[config.mk]
export PLATFORM = asap7
export DESIGN_NAME = sdram_arbiter
export DESIGN_NICKNAME = d
export VERILOG_FILES = /design/src/rtl/sdram_arb_pkg.sv /design/src/rtl/sdram_ref_timer.sv /design/src/rtl/sdram_arbiter.sv
export SDC_FILE = /design/constraint.sdc
export NUM_CORES = 1
export LEC_CHECK = 0
export BUFFER_PORTS_ARGS = -buffer_cell BUFx3_ASAP7_75t_R
export CAP_MARGIN = 5
export CORE_ASPECT_RATIO = 1.2
export CORE_MARGIN = 2
export CORE_UTILIZATION = 60
export CORNER = TC
export DETAILED_ROUTE_END_ITERATION = 8
export GPL_ROUTABILITY_DRIVEN = 0
export HOLD_SLACK_MARGIN = 3.0
export PLACE_DENSITY = 0.84
export SLEW_MARGIN = 20
export SYNTH_ARGS = -nofsm -noshare
export SYNTH_HDL_FRONTEND = slang
export SYNTH_SLANG_ARGS = --single-unit
[constraint.sdc]
# times in ps, capacitances in fF
create_clock -name clk_133M_i -period 670 [get_ports clk_133M_i]
set_input_delay 67 -clock clk_133M_i [delete_from_list [all_inputs] [get_ports clk_133M_i]]
set_output_delay 67 -clock clk_133M_i [all_outputs]
set_load 1 [all_outputs]
[src/rtl/sdram_arb_pkg.sv]
// Shared encodings and default sizing for the SDRAM arbiter and its refresh timer.
package sdram_arb_pkg;

  typedef enum logic [1:0] {
    CMD_NONE = 2'b00,
    CMD_REF  = 2'b01,
    CMD_WR   = 2'b10,
    CMD_RD   = 2'b11
  } cmd_type_e;

  typedef enum logic [1:0] {
    ST_INIT  = 2'b00,
    ST_IDLE  = 2'b01,
    ST_ISSUE = 2'b10,
    ST_WAIT  = 2'b11
  } state_e;

  localparam int REF_PERIOD_DEF = 1040;
  localparam int BURST_LEN_DEF  = 256;
  localparam int RD_THRESH_DEF  = 256;

  // Start address of the last row of a frame; the write pointer wraps after it.
  localparam logic [15:0] FRAME_LAST_ADDR = 16'hFF00;

endpackage

[src/rtl/sdram_ref_timer.sv]
// Auto-refresh interval timer: raises ref_pend every REF_PERIOD clocks and flags a
// sticky overrun when an interval elapses while the previous refresh is still pending.
module sdram_ref_timer
  import sdram_arb_pkg::*;
#(
  parameter int REF_PERIOD = REF_PERIOD_DEF
) (
  input  logic clk,
  input  logic rst,
  input  logic en,
  input  logic ref_ack,
  output logic ref_pend_o,
  output logic ref_overrun_o
);

  localparam int TW = (REF_PERIOD > 1) ? $clog2(REF_PERIOD) : 1;
  localparam logic [TW-1:0] RELOAD = TW'(REF_PERIOD - 1);

  logic [TW-1:0] timer_q, timer_d;
  logic          ref_pend_q, ref_pend_d;
  logic          overrun_q, overrun_d;
  logic          expire;

  always_comb begin
    timer_d = timer_q;
    expire  = 1'b0;
    if (en) begin
      if (timer_q == '0) begin
        timer_d = RELOAD;
        expire  = 1'b1;
      end else begin
        timer_d = timer_q - TW'(1);
      end
    end
    // An expiry in the same cycle as the acknowledge starts a fresh request.
    ref_pend_d = (ref_pend_q && !ref_ack) || expire;
    overrun_d  = overrun_q || (expire && ref_pend_q && !ref_ack);
  end

  always_ff @(posedge clk) begin
    if (rst) begin
      timer_q    <= RELOAD;
      ref_pend_q <= 1'b0;
      overrun_q  <= 1'b0;
    end else begin
      timer_q    <= timer_d;
      ref_pend_q <= ref_pend_d;
      overrun_q  <= overrun_d;
    end
  end

  assign ref_pend_o    = ref_pend_q;
  assign ref_overrun_o = overrun_q;

endmodule

[src/rtl/sdram_arbiter.sv]
// Fixed-priority SDRAM command arbiter (refresh > display read > camera write) with
// row-burst address pointers and a one-command-at-a-time issue/wait handshake.
module sdram_arbiter
  import sdram_arb_pkg::*;
#(
  parameter int REF_PERIOD = REF_PERIOD_DEF,
  parameter int BURST_LEN  = BURST_LEN_DEF,
  parameter int RD_THRESH  = RD_THRESH_DEF
) (
  input  logic        clk_133M_i,
  input  logic        rst_133i,
  input  logic        init_done_i,
  input  logic [10:0] wr_fifo_used_i,
  input  logic [10:0] rd_fifo_used_i,
  input  logic        rd_en_i,
  output logic        cmd_valid_o,
  output logic [1:0]  cmd_type_o,
  output logic [15:0] cmd_addr_o,
  input  logic        cmd_ready_i,
  input  logic        cmd_done_i,
  output logic        busy_o,
  output logic        wr_frame_o,
  output logic        ref_overrun_o
);

  localparam logic [15:0] BURST_STEP = 16'(BURST_LEN);
  localparam logic [10:0] WR_LEVEL   = 11'(BURST_LEN);
  localparam logic [10:0] RD_LEVEL   = 11'(RD_THRESH);

  state_e      state_q, state_d;
  cmd_type_e   cmd_type_q, cmd_type_d;
  logic [15:0] cmd_addr_q, cmd_addr_d;
  logic [15:0] wr_addr_q, wr_addr_d;
  logic [15:0] rd_addr_q, rd_addr_d;
  logic        wr_frame_q, wr_frame_d;
  logic        ref_pend, ref_ack, timer_en;
  logic        rd_req, wr_req, rd_active;

  assign timer_en = (state_q != ST_INIT);
  assign ref_ack  = (state_q == ST_ISSUE) && (cmd_type_q == CMD_REF) && cmd_ready_i;
  assign rd_req   = rd_en_i && (rd_fifo_used_i <= RD_LEVEL);
  assign wr_req   = (wr_fifo_used_i >= WR_LEVEL);

  sdram_ref_timer #(
    .REF_PERIOD (REF_PERIOD)
  ) u_ref_timer (
    .clk           (clk_133M_i),
    .rst           (rst_133i),
    .en            (timer_en),
    .ref_ack       (ref_ack),
    .ref_pend_o    (ref_pend),
    .ref_overrun_o (ref_overrun_o)
  );

  always_comb begin
    state_d    = state_q;
    cmd_type_d = cmd_type_q;
    cmd_addr_d = cmd_addr_q;
    wr_addr_d  = wr_addr_q;
    rd_addr_d  = rd_addr_q;
    wr_frame_d = 1'b0;
    rd_active  = ((state_q == ST_ISSUE) || (state_q == ST_WAIT)) && (cmd_type_q == CMD_RD);

    case (state_q)
      ST_INIT: begin
        if (init_done_i) state_d = ST_IDLE;
      end
      ST_IDLE: begin
        if (ref_pend) begin
          cmd_type_d = CMD_REF;
          cmd_addr_d = '0;
          state_d    = ST_ISSUE;
        end else if (rd_req) begin
          cmd_type_d = CMD_RD;
          cmd_addr_d = rd_addr_q;
          state_d    = ST_ISSUE;
        end else if (wr_req) begin
          cmd_type_d = CMD_WR;
          cmd_addr_d = wr_addr_q;
          state_d    = ST_ISSUE;
        end
      end
      ST_ISSUE: begin
        if (cmd_ready_i) state_d = ST_WAIT;
      end
      ST_WAIT: begin
        if (cmd_done_i) begin
          state_d = ST_IDLE;
          if (cmd_type_q == CMD_WR) begin
            if (wr_addr_q == FRAME_LAST_ADDR) begin
              wr_addr_d  = '0;
              wr_frame_d = 1'b1;
            end else begin
              wr_addr_d = wr_addr_q + BURST_STEP;
            end
          end else if (cmd_type_q == CMD_RD) begin
            rd_addr_d = rd_addr_q + BURST_STEP;
          end
        end
      end
      default: state_d = ST_INIT;
    endcase

    // The display pointer restarts at the frame top whenever the display path is idle.
    if (!rd_en_i && !rd_active) rd_addr_d = '0;
  end

  always_ff @(posedge clk_133M_i) begin
    if (rst_133i) begin
      state_q    <= ST_INIT;
      cmd_type_q <= CMD_NONE;
      cmd_addr_q <= '0;
      wr_addr_q  <= '0;
      rd_addr_q  <= '0;
      wr_frame_q <= 1'b0;
    end else begin
      state_q    <= state_d;
      cmd_type_q <= cmd_type_d;
      cmd_addr_q <= cmd_addr_d;
      wr_addr_q  <= wr_addr_d;
      rd_addr_q  <= rd_addr_d;
      wr_frame_q <= wr_frame_d;
    end
  end

  assign cmd_valid_o = (state_q == ST_ISSUE);
  assign cmd_type_o  = (state_q == ST_ISSUE) ? cmd_type_q : CMD_NONE;
  assign cmd_addr_o  = (state_q == ST_ISSUE) ? cmd_addr_q : 16'h0000;
  assign busy_o      = (state_q == ST_ISSUE) || (state_q == ST_WAIT);
  assign wr_frame_o  = wr_frame_q;

endmodule

# Word level (Yosys, flattened, before mapping)
# Cells that the tools add are included.
# totals
n_memories	0
reg_bits	66
romBits	0
inputBits	28
latchBits	0
ram_bits	0
wordCells	71
output_inout_bits	22
# classes
n_lt_le_gt_ge	2
n_shift	0
n_addsub	3
bitwise_logic	3
reduce_logical	24
muxes	19
n_mul	0
n_div	0
n_eq_ne	11
# ops
op	n
$mux 16	5
$add 16x9->16 const B	2
$mux 2	9
$eq 16x16->1 const B	1
$ge 11x9->1 const B	1
$le 11x9->1 const B	1
$logic_not 11->1	1
$mux 11	1
$sub 11x1->11 const B	1
$eq 2x2->1 const B	4
$logic_and 1x1->1	8
$pmux 2 s4	1
$reduce_and 4->1	2
$eq 2x1->1 const B	2
$ne 2x2->1 const B	2
$ne 4x3->1 const B	1
$reduce_or 4->1	1
$logic_not 1->1	3
$logic_or 1x1->1	3
$mux 1	3
$not 1->1	3
$reduce_and 3->1	1
$reduce_bool 3->1	1
$logic_not 2->1	1
other kinds (4)	4

# Depth between registers and ports, before layout
# Gate-level depths: netlist of the first run.
# logic_depth
ltp_word	6
depth_mapped	7
ltp_nobuf	5

# By module
# From an unflattened synthesis of the first run, not the netlist that was laid out.
# hier_totals
cells_unflattened	281
area_unflattened_um2	36.129
# by_module_without_submodules
mod	seq_area_each_um2	area_each_um2	cells_each	n_inst
sdram_arbiter	8.456	25.311	207	1
sdram_ref_timer	3.791	10.818	74	1

# Worst setup path after synthesis of the first run
# Ideal clock, no wire load.
# synth_path
path_kind	register -> register
start	register state_q[1]
end	register rd_addr_q[14]
setup_slack_ps	373.0
t_required_ps	651.8
path_stages_with_launch	7
setup_time_ps	18.2
period_less_slack_ps	297.0
n_path_buf	1
arrival_time_ps	278.8
cell_sequence	DFFHQNx1 -> BUFx6f -> OR2x6 -> OR5x1 -> OR5x1 -> XOR2x2 -> AND2x2
# synth_between
elab_chain_len	6
word_cells_on_any_way	8
cone_classes	eq/ne (2); reduce/logical (6)
# synth_rtl
item	line_no	source
from (decl)	sdram_arbiter.sv:30	state_e state_q, state_d;
from (signal assigned)	sdram_arbiter.sv:117	state_q <= state_d;
$eq 2x2->1, on equally long branches	sdram_arbiter.sv:62, sdram_arbiter.sv:64	
$logic_or 1x1->1	sdram_arbiter.sv:62	rd_active = ((state_q == ST_ISSUE) || (state_q == ST_WAIT)) && (cmd_type_q == CMD_RD);
$logic_and 1x1->1	sdram_arbiter.sv:62	
$logic_not 1->1	sdram_arbiter.sv:105	if (!rd_en_i && !rd_active) rd_addr_d = '0;
$logic_and 1x1->1	sdram_arbiter.sv:105	
$reduce_or 2->1 (no source line)	-	
to (signal assigned)	sdram_arbiter.sv:121	rd_addr_q <= rd_addr_d;
to (decl)	sdram_arbiter.sv:34	logic [15:0] rd_addr_q, rd_addr_d;
# Several ways; a longest one is shown, not always the timed one.
# A chain may end at the register's enable or synchronous reset.

# Worst setup path in the final report of the first run
# layout_path
start	register state_q[1]
end	output cmd_addr_o[8]
# layout_between
elab_chain_len	2
# layout_rtl
item	line_no	source
$eq 2x2->1	sdram_arbiter.sv:128	assign cmd_addr_o = (state_q == ST_ISSUE) ? cmd_addr_q : 16'h0000;
$mux 16	sdram_arbiter.sv:128	
to (decl)	sdram_arbiter.sv:18	output logic [15:0] cmd_addr_o,
# Every way passes these cells.

==> results of run 1 <==
==> registers in the layout, summed over array words and instances, names as in the netlist <==
| name | cells |
|---|---|
| cmd_addr_q | 9 |
| cmd_type_q | 2 |
| rd_addr_q | 8 |
| state_q | 2 |
| u_ref_timer.ref_overrun_o | 1 |
| u_ref_timer.ref_pend_o | 1 |
| u_ref_timer.timer_q | 11 |
| wr_addr_q | 8 |
| wr_frame_o | 1 |
==> worst paths after layout <==
kind / from / end / cells past startpoint
min: rst_133i / cmd_type_q[1]$_SDFFE_PP0P_ / 2
min reg2reg: cmd_addr_q[15]$_SDFFE_PP0P_ / cmd_addr_q[15]$_SDFFE_PP0P_ / 1
max: state_q[1]$_SDFFE_PP0P_ / cmd_addr_o[8] / 4
max reg2reg: state_q[1]$_SDFFE_PP0P_ / wr_addr_q[14]$_SDFFE_PP0P_ / 5
==> power groups by stage <==
stage                     clock, mW  combinational, mW  sequential, mW
after floorplan                   0             0.0182          0.0830
after global placement            0             0.0201          0.0845
after detailed placement          0             0.0201          0.0846
after CTS                    0.0340             0.0202          0.0810
after global routing         0.0365             0.0213          0.0812
final                        0.0335             0.0202          0.0811
==> cells by family after synthesis <==
kind of cell	count (synthesis)
AND/OR/NAND/NOR	145
flip-flops	43
buffers and inverters	36
AO/OA/AOI/OAI	30
XOR/XNOR	10
==> area by class of cell <==
class | count | area (µm²)
Clock buffer | 6 | 0.437
Clock inverter | 1 | 0.0729
Fill cell | 286 | 15.3
Inverter | 13 | 0.583
Multi-Input combinational cell | 185 | 19.1
Sequential cell | 43 | 12.5
Tap cell | 58 | 1.69
Timing Repair Buffer | 41 | 3.59
==> routing by layer <==
metal	wire, µm	global-route usage (%)	share of wire (%)
M7	0	0	0
M6	0	0	0
M3	318	12.6	51
M4	36	1.68	5.8
M2	213	10.3	34
M5	51	3.23	8.2
==> worst register-to-register path: cells and delay by family, from the launching register on <==
| kind | cells | stage delay [ps] |
|---|---|---|
| flops | 1 | 82 |
| simple gates | 4 | 190 |
| xor+xnor | 1 | 38 |
==> per-stage QoR <==
stage / area [µm²] / hold slack [ps] / cells / worst slack (ps)
after global placement: 37.5 / 54.0 / 340 / 355
after floorplan: 34.0 / 52.9 / 264 / 373
after global routing: 38.0 / 29.5 / 347 / 304
final: 38.0 / 32.5 / 347 / 320
after CTS: 38.0 / 31.6 / 347 / 318
after detailed placement: 37.5 / 54.4 / 340 / 353
==> layout by cell type, fill, tap and decap left out, types with 2 or more instances in the layout <==
cell and instances:
AND2x2 12, AND3x1 21, AND4x1 10, AND5x1 3, AO21x1 3, AOI21x1 2
BUFx2 6, BUFx3 41, DFFHQNx1 43, INVx1 12, NAND2x1 18, NOR2x1 18
OA21x2 6, OA22x2 2, OAI21x1 4, OAI22x1 8, OR2x2 9, OR3x1 30
OR4x1 8, OR5x1 13, XNOR2x2 3, XOR2x2 7
==> results.sh, run 1 <==
export IMPL_outcome="finished clean"
export IMPL_grt_max_degree=22
export IMPL_worstPathArrival_ps=283
export IMPL_area_growth_syn_to_layout_pct=11.8
export IMPL_fin_crit_ps=350
export IMPL_avgSynthCellArea_um2=0.129
export IMPL_postCtsHoldBufs=0
export IMPL_synth_xor_area_share_pct=4.72
export IMPL_switchingPower_mw=0.0382
export IMPL_drv_slew=0
export IMPL_p_per_area_mw_per_mm2=3550
export IMPL_period_share_pct=52.3
export IMPL_cts_root_buffer="BUFx2"
export IMPL_drc=0
export IMPL_yosys_warnings=1
export IMPL_finalPower_mw=0.135
export IMPL_finalSetupTns_ps=0
export IMPL_start_kind="register"
export IMPL_fmax_mhz=2860
export IMPL_syn_nets=292
export IMPL_cts_htree_levels=2
export IMPL_hp_class="in2reg"
export IMPL_worstPathCellList="INVx1 -> NAND2x1 -> NOR2x1 -> BUFx3"
export IMPL_wl_per_cell_um=1.78
export IMPL_swShare_pct=28.3
export IMPL_cpMaxStageDelayCell="DFFHQNx1"
export IMPL_clk_latency_ps=55
export IMPL_yosys_area_top_type="DFFHQNx1"
export IMPL_synth_simple_area_share_pct=40.0
export IMPL_grtUsageTotal_pct=5.74
export IMPL_synth_compound_area_share_pct=11.5
export IMPL_required_ps=603
export IMPL_finish_utilization_pct=71.3
export IMPL_grt_pass1_wl_um=1030
export IMPL_routed_via_count=2380
export IMPL_post_synth_top_count_cell="DFFHQNx1"
export IMPL_io_buffers=41
export IMPL_slew_headroom_pct=51.2
export IMPL_routed_wl_um=619
export IMPL_dr_pass1_iters=4
export IMPL_drt_iter0_drc=36
export IMPL_reg2reg_slack_ps=349
export IMPL_layout_nets=317
export IMPL_ant_nets=0
export IMPL_p_clk_share_pct=24.9
export IMPL_synthCells=264
export IMPL_synthArstFlopShare_pct=0
export IMPL_cpLargestDelayFamily="flip-flops"
export IMPL_power_frac_comb_pct=15.0
export IMPL_drive_above_1_share_pct=32.2
export IMPL_ir_worst_vdd_uv=877
export IMPL_pwr_share_seq_pct=60.2
export IMPL_rsz0062_at_grt="false"
export IMPL_worst_pin_slew_ps=156
export IMPL_cts_inserted_buffers=5
export IMPL_syn_area_um2=34.0
export IMPL_synthFlopType="DFFHQNx1"
export IMPL_timing_hold_violations_final=0
export IMPL_yosys_top_cells_count="43 x DFFHQNx1, 30 x OR3x1, 21 x AND3x1, 21 x BUFx2"
export IMPL_yosys_area_share_adder_pct=0
export IMPL_die_h_um=12.2
export IMPL_cts_reportedPaths_clkPinSlew_ps=39
export IMPL_synth_cell_types=32
export IMPL_yosysTopAreaCellShare_pct=36.9
export IMPL_cp_num_buf_inv=2
export IMPL_yosysSeqAreaShare_pct=36.9
export IMPL_worst_setup_path_type="reg2out"
export IMPL_worstPathMaxFanout=9
export IMPL_grt_overflow=0
export IMPL_dp_hpwl_um=489
export IMPL_synth_area_leaders="DFFHQNx1 37%, OR3x1 7.7%, AND3x1 5.4%"
export IMPL_p_leak_nw=36.2
export IMPL_antenna_cells_inserted=0
export IMPL_setup_violations=0
export IMPL_ios=50
export IMPL_core_area_um2=53.3
export IMPL_tritoncts="built"
export IMPL_critPathMaxStageDelay_ps=83
export IMPL_row_count=29
export IMPL_clkSinkCount=43
export IMPL_grt_pass1_vias=2369
export IMPL_intPower_mw=0.0966
export IMPL_cap_viol_max_count=0
export IMPL_cts_max_path_buffers=2
export IMPL_dieWidth_um=10.9
export IMPL_die_area_um2=133
export IMPL_cts_resized_gates=0
export IMPL_cts_setup_buffers=0
export IMPL_synth_comb_area_leader="simple AND/OR/NAND/NOR gates"
export IMPL_ys_seq_elements=43
export IMPL_viasPerCell=6.86
export IMPL_crit_path_end_kind="output port"
export IMPL_fin_skew_ps=5.98
export IMPL_start_util_pct=63.8
No activity file was read; power rests on OpenSTA's default activity.
==> run 2, diff against run 1 <==
--- a/config.mk
+++ b/config.mk
@@ -9,12 +9,12 @@
 export CAP_MARGIN = 5
 export CORE_ASPECT_RATIO = 1.2
 export CORE_MARGIN = 2
-export CORE_UTILIZATION = 60
+export CORE_UTILIZATION = 56
 export CORNER = TC
 export DETAILED_ROUTE_END_ITERATION = 8
 export GPL_ROUTABILITY_DRIVEN = 0
 export HOLD_SLACK_MARGIN = 3.0
-export PLACE_DENSITY = 0.84
+export PLACE_DENSITY = 0.79
 export SLEW_MARGIN = 20
 export SYNTH_ARGS = -nofsm -noshare
 export SYNTH_HDL_FRONTEND = slang
==> constraint.sdc (replaced) <==
# times in ps, capacitances in fF
create_clock -name clk_133M_i -period 330 [get_ports clk_133M_i]
set_input_delay 33 -clock clk_133M_i [delete_from_list [all_inputs] [get_ports clk_133M_i]]
set_output_delay 33 -clock clk_133M_i [all_outputs]
set_load 1 [all_outputs]
==> run 2 against run 1 <==
Compared with the run above: critical path depth increased by 1; sequential share of layout area decreased by 1.0 points; critical path type is now reg2reg; wire length unchanged; largest power group unchanged.
==> results.sh, run 2 (synthesized netlist as in run 1, its figures left out) <==
export IMPL_reg2reg_from="cmd_type_q[1]$_SDFFE_PP0P_"
export IMPL_grt_max_degree=20
export IMPL_die_h_um=12.5
export IMPL_ant_nets=0
export IMPL_setup_violations=0
export IMPL_fin_crit_ps=310
export IMPL_p_clk_share_pct=28.2
export IMPL_regArea_um2=12.5
export IMPL_worst_pin_slew_ps=75.8
export IMPL_start_util_pct=57.8
export IMPL_drv_slew=0
export IMPL_layout_nets=325
export IMPL_worstHoldStart="rst_133i"
export IMPL_stdcell_area_um2=39.2
export IMPL_cp_num_buf_inv=0
export IMPL_wl_per_cell_um=1.72
export IMPL_dr_wl_m3_um=303
export IMPL_cts_inserted_buffers=5
export IMPL_p_leak_nw=37.7
export IMPL_rsz0062_at_grt="false"
export IMPL_top_regs="u_ref_timer.timer_q: 11 flops, cmd_addr_q: 9 flops"
export IMPL_outcome="finished clean"
export IMPL_pwr_share_seq_pct=55.8
export IMPL_clkSinkCount=43
export IMPL_p_per_area_mw_per_mm2=7420
export IMPL_core_area_um2=58.8
export IMPL_viasPerCell=6.72
export IMPL_cts_htree_levels=2
export IMPL_dp_hpwl_um=491
export IMPL_area_growth_syn_to_layout_pct=15.5
export IMPL_grt_pass1_vias=2369
export IMPL_hp_class="in2reg"
export IMPL_row_count=31
export IMPL_crit_top_cell="OR5x1"
export IMPL_intPower_mw=0.201
export IMPL_start_kind="register"
export IMPL_cap_viol_max_count=0
export IMPL_largest_reg_flops=11
export IMPL_drt_iter0_drc=59
export IMPL_io_buffers=41
export IMPL_antenna_cells_inserted=0
export IMPL_power_frac_comb_pct=15.9
export IMPL_layout_common_cells="47 x BUFx3, 43 x DFFHQNx1, 30 x OR3x1, 21 x AND3x1, 18 x NOR2x1"
export IMPL_ios=50
export IMPL_grt_overflow=0
export IMPL_n_fill_cell=320
export IMPL_crit_start="cmd_type_q[1]$_SDFFE_PP0P_"
export IMPL_layout_commonest_cell="BUFx3"
export IMPL_fmax_mhz=3230
export IMPL_grt_pass1_wl_um=1030
export IMPL_wl_m2_um=230
export IMPL_regMostFlops="u_ref_timer.timer_q"
export IMPL_multiInputGateArea_um2=19.1
export IMPL_grtUsageTotal_pct=5.56
export IMPL_cts_root_buffer="BUFx2"
export IMPL_drc=0
export IMPL_cts_reportedPaths_clkPinSlew_ps=48
export IMPL_cpMaxStageDelayCell="DFFHQNx1"
export IMPL_worst_setup_path_type="reg2reg"
export IMPL_fin_skew_ps=6.78
export IMPL_tritoncts="built"
export IMPL_worstPathMaxFanout=7
export IMPL_critPathMaxStageDelay_ps=71
export IMPL_drive_above_1_share_pct=34.6
export IMPL_clk_latency_ps=59
export IMPL_period_share_pct=93.9
export IMPL_required_ps=377
export IMPL_die_area_um2=139
export IMPL_finalSetupTns_ps=0
export IMPL_routed_wl_um=619
export IMPL_worstPathArrival_ps=357
export IMPL_slew_headroom_pct=76.3
export IMPL_routed_via_count=2419
export IMPL_switchingPower_mw=0.0903
export IMPL_timing_hold_violations_final=0
export IMPL_dr_pass1_iters=3
export IMPL_worstPathCellList="OR2x6 -> OR5x1 -> OR5x1 -> XOR2x2 -> AND2x2"
export IMPL_crit_path_end_kind="register"
export IMPL_cts_max_path_buffers=2
export IMPL_cpLargestDelayFamily="simple AND/OR/NAND/NOR gates"
export IMPL_dpl_cell_area_um2=38.1
export IMPL_dr_wl_m4_um=46
export IMPL_ir_worst_vdd_uv=1760
export IMPL_dieWidth_um=11.1
export IMPL_swShare_pct=31.0
[run 2: changes by cell type in the layout (fill, tap and decap cells not counted), sizes merged]
cell	before	now
CKINVDC	0	1
BUF	47	54
INV	14	15
[run 2: per-layer routing]
metal / track usage, % / share of wire [%] / vias up
M4: 1.87 / 7.4 / 32
M2: 11.3 / 37 / 1249
M1: - / - / 1007
M7: 0 / 0 / -
M6: 0 / 0 / 0
M5: 2.39 / 6.3 / 0
M3: 11.5 / 49 / 131
[run 2: worst paths after layout]
check                           cells after the start  slack (ps)                          end
worst max register to register                      5          20   wr_addr_q[14]$_SDFFE_PP0P_
worst min-delay path                                3           9   cmd_type_q[1]$_SDFFE_PP0P_
worst min register to register                      1          53  cmd_addr_q[11]$_SDFFE_PP0P_
worst max-delay path                                5          20   wr_addr_q[14]$_SDFFE_PP0P_
[run 2: final cells by class]
cell class,instances,share of cell area [%]
clock buffer,5,0.929
clock inverter,3,1.37
inverter,13,1.49
multi-input combinational,185,48.8
sequential,43,32.0
tap,62,4.61
timing repair buffer,49,10.9
[run 2: timing repair]
| action | 4_1_cts | 5_1_grt |
|---|---|---|
| hold buffers | 2 | 0 |
| setup endpoints to repair | 0 | 1 |
| setup buffers | 0 | 0 |
| hold endpoints to repair | 3 | 0 |
| resized for setup | 0 | 1 |
[run 2: worst reg2reg max path: stages, from the launching register on]
cell      delay (ps)
DFFHQNx1          71
OR2x6             36
OR5x1             68
OR5x1             64
XOR2x2            39
AND2x2            19
[run 2: power groups by stage]
| stage | Sequential [mW] | Clock [mW] | Combinational (mW) |
|---|---|---|---|
| after global routing | 0.163 | 0.0875 | 0.0487 |
| after floorplan | 0.169 | 0 | 0.0369 |
| final | 0.163 | 0.0822 | 0.0463 |
| after CTS | 0.163 | 0.0834 | 0.0459 |
| after detailed placement | 0.170 | 0 | 0.0454 |
| after global placement | 0.170 | 0 | 0.0453 |
[run 2: per-stage QoR]
stage	utilization [%]	hold WS [ps]	total power, mW	std cells	setup slack (ps)
floorplan	-	52.9	0.205	264	33.0
global placement	64.9	54.0	0.215	350	31.9
detailed placement	64.9	54.4	0.215	350	30.0
CTS	66.7	7.18	0.292	360	11.2
global route	66.8	8.35	0.299	360	13.0
finish	66.8	8.56	0.291	360	20.0
==> run 3, diff against run 2 <==
--- a/config.mk
+++ b/config.mk
@@ -9,12 +9,12 @@
 export CAP_MARGIN = 5
 export CORE_ASPECT_RATIO = 1.2
 export CORE_MARGIN = 2
-export CORE_UTILIZATION = 56
+export CORE_UTILIZATION = 44
 export CORNER = TC
 export DETAILED_ROUTE_END_ITERATION = 8
 export GPL_ROUTABILITY_DRIVEN = 0
 export HOLD_SLACK_MARGIN = 3.0
-export PLACE_DENSITY = 0.79
+export PLACE_DENSITY = 0.65
 export SLEW_MARGIN = 20
 export SYNTH_ARGS = -nofsm -noshare
 export SYNTH_HDL_FRONTEND = slang
==> run 3 against run 2 <==
Compared with the run above: first-iteration DRC count up 36%; via count fell by 1.5%; final area up 0.74%; total power grew 8.8%; highest routed layer unchanged; flip-flop and latch count stayed put; sequential power about the same; clock power grew 31%; register-to-register slack better by 4 ps; core utilization fell by 14 points; maximum frequency shrank 0.34%; critical path depth unchanged; wire length rose by 4.0%.
==> results.sh, run 3 (synthesized netlist as in run 1, its figures left out) <==
export IMPL_wl_per_cell_um=1.75
export IMPL_worst_pin_slew_ps=96.3
export IMPL_fmax_mhz=3210
export IMPL_die_h_um=13.6
export IMPL_worstPathCellList="BUFx3 -> INVx1 -> NAND2x1 -> NOR2x1 -> BUFx3"
export IMPL_routed_wl_um=644
export IMPL_cpMaxStageDelayCell="DFFHQNx1"
export IMPL_finalPower_mw=0.317
export IMPL_grt_overflow=0
export IMPL_cts_root_buffer="BUFx2"
export IMPL_drv_slew=0
export IMPL_period_share_pct=94.3
export IMPL_cts_reportedPaths_clkPinSlew_ps=43
export IMPL_ir_worst_vdd_uv=2170
export IMPL_layout_commonest_cell="BUFx3"
export IMPL_io_buffers=41
export IMPL_tritoncts="built"
export IMPL_start_kind="register"
export IMPL_worstPathMaxFanout=9
export IMPL_area_growth_syn_to_layout_pct=16.4
export IMPL_cts_htree_levels=2
export IMPL_p_leak_nw=38.2
export IMPL_worst_setup_path_type="reg2out"
export IMPL_start_util_pct=45.3
export IMPL_cap_viol_max_count=0
export IMPL_outcome="finished clean"
export IMPL_drt_iter0_drc=80
export IMPL_routed_via_count=2383
export IMPL_finalSetupTns_ps=0
export IMPL_core_area_um2=75.0
export IMPL_grt_max_degree=20
export IMPL_setup_violations=0
export IMPL_grtUsageTotal_pct=4.88
export IMPL_crit_top_cell="BUFx3"
export IMPL_timing_hold_violations_final=0
export IMPL_finish_utilization_pct=52.7
export IMPL_worstHoldStart="rst_133i"
export IMPL_crit_path_end_kind="output port"
export IMPL_fin_skew_ps=5.69
export IMPL_clkSinkCount=43
export IMPL_hold_ws_ps=10.5
export IMPL_cts_inserted_buffers=5
export IMPL_wl_m2_um=257
export IMPL_cts_max_path_buffers=2
export IMPL_clk_latency_ps=58
export IMPL_row_count=35
export IMPL_hp_class="in2reg"
export IMPL_crit_start="state_q[1]$_SDFFE_PP0P_"
export IMPL_dr_wl_m3_um=315
export IMPL_layout_common_cells="47 x BUFx3, 43 x DFFHQNx1, 30 x OR3x1, 21 x AND3x1"
export IMPL_drive_above_1_share_pct=34.2
export IMPL_dr_pass1_iters=3
export IMPL_pre_cts_ws_ps=29.9
export IMPL_dr_wl_m4_um=31
export IMPL_slew_headroom_pct=69.9
export IMPL_drc=0
export IMPL_n_fill_cell=423
export IMPL_largest_reg_flops=11
export IMPL_ios=50
export IMPL_worstPathArrival_ps=278
export IMPL_dieWidth_um=12.0
export IMPL_required_ps=297
export IMPL_reg2reg_from="cmd_type_q[1]$_SDFFE_PP0P_"
export IMPL_fin_ws_ps=18.9
export IMPL_critPathMaxStageDelay_ps=66
export IMPL_ant_nets=0
export IMPL_dp_hpwl_um=500
export IMPL_top_regs="u_ref_timer.timer_q: 11 flops, cmd_addr_q: 9 flops"
export IMPL_layout_nets=325
export IMPL_antenna_cells_inserted=0
export IMPL_rsz0062_at_grt="false"
export IMPL_grt_pass1_vias=2315
export IMPL_cts_setup_buffers=0
export IMPL_die_area_um2=164
export IMPL_grt_pass1_wl_um=1060
export IMPL_regMostFlops="u_ref_timer.timer_q"
export IMPL_viasPerCell=6.48
export IMPL_fin_crit_ps=311
export IMPL_p_per_area_mw_per_mm2=8010
-- run 3: worst paths after layout --
path | slack [ps] | cells after the start | endpoint
worst min register to register | 53 | 1 | cmd_addr_q[11]$_SDFFE_PP0P_
worst max register to register | 24 | 5 | wr_addr_q[14]$_SDFFE_PP0P_
worst max-delay path | 19 | 5 | cmd_addr_o[14]
worst min-delay path | 11 | 3 | cmd_type_q[1]$_SDFFE_PP0P_
-- run 3: through the flow --
step	std cells	area (µm²)
after floorplan	264	34.0
after global placement	358	38.4
after detailed placement	358	38.4
after CTS	368	39.5
after global routing	368	39.5
final	368	39.5
-- run 3: per-layer routing --
metal | vias up | track usage, % | share of wire, %
M5 | 0 | 2.02 | 6.1
M2 | 1239 | 10.2 | 40
M4 | 37 | 1.43 | 4.8
M6 | 0 | 0 | 0
M3 | 100 | 9.99 | 49
M7 | - | 0 | 0
M1 | 1007 | - | -
-- run 3: area by class of cell --
cell class	count	area [µm²]	area share [%]
flip-flops and latches	43	12.5	31.7
well taps	70	2.04	5.16
inverters	13	0.583	1.48
repair buffers	49	4.26	10.8
clock buffers	7	0.919	2.32
multi-input cells	185	19.1	48.3
clock inverters	1	0.102	0.258
-- run 3: timing repair --
item | in CTS | in global routing
hold endpoints to repair | 2 | 0
hold buffers | 2 | 0
gates resized for setup | 0 | 0
-- run 3: report_power, final --
part	switching (mW)	internal (mW)	leakage (nW)
clock	0.0553	0.0529	1.32
sequential	0.00426	0.159	9.40
combinational	0.0257	0.0198	27.4
-- run 3: worst max-delay path, delay by kind of cell, from the launching register on --
kind | cells | cell delay [ps]
flops | 1 | 66
simple gates | 2 | 78
buf+inv | 3 | 74
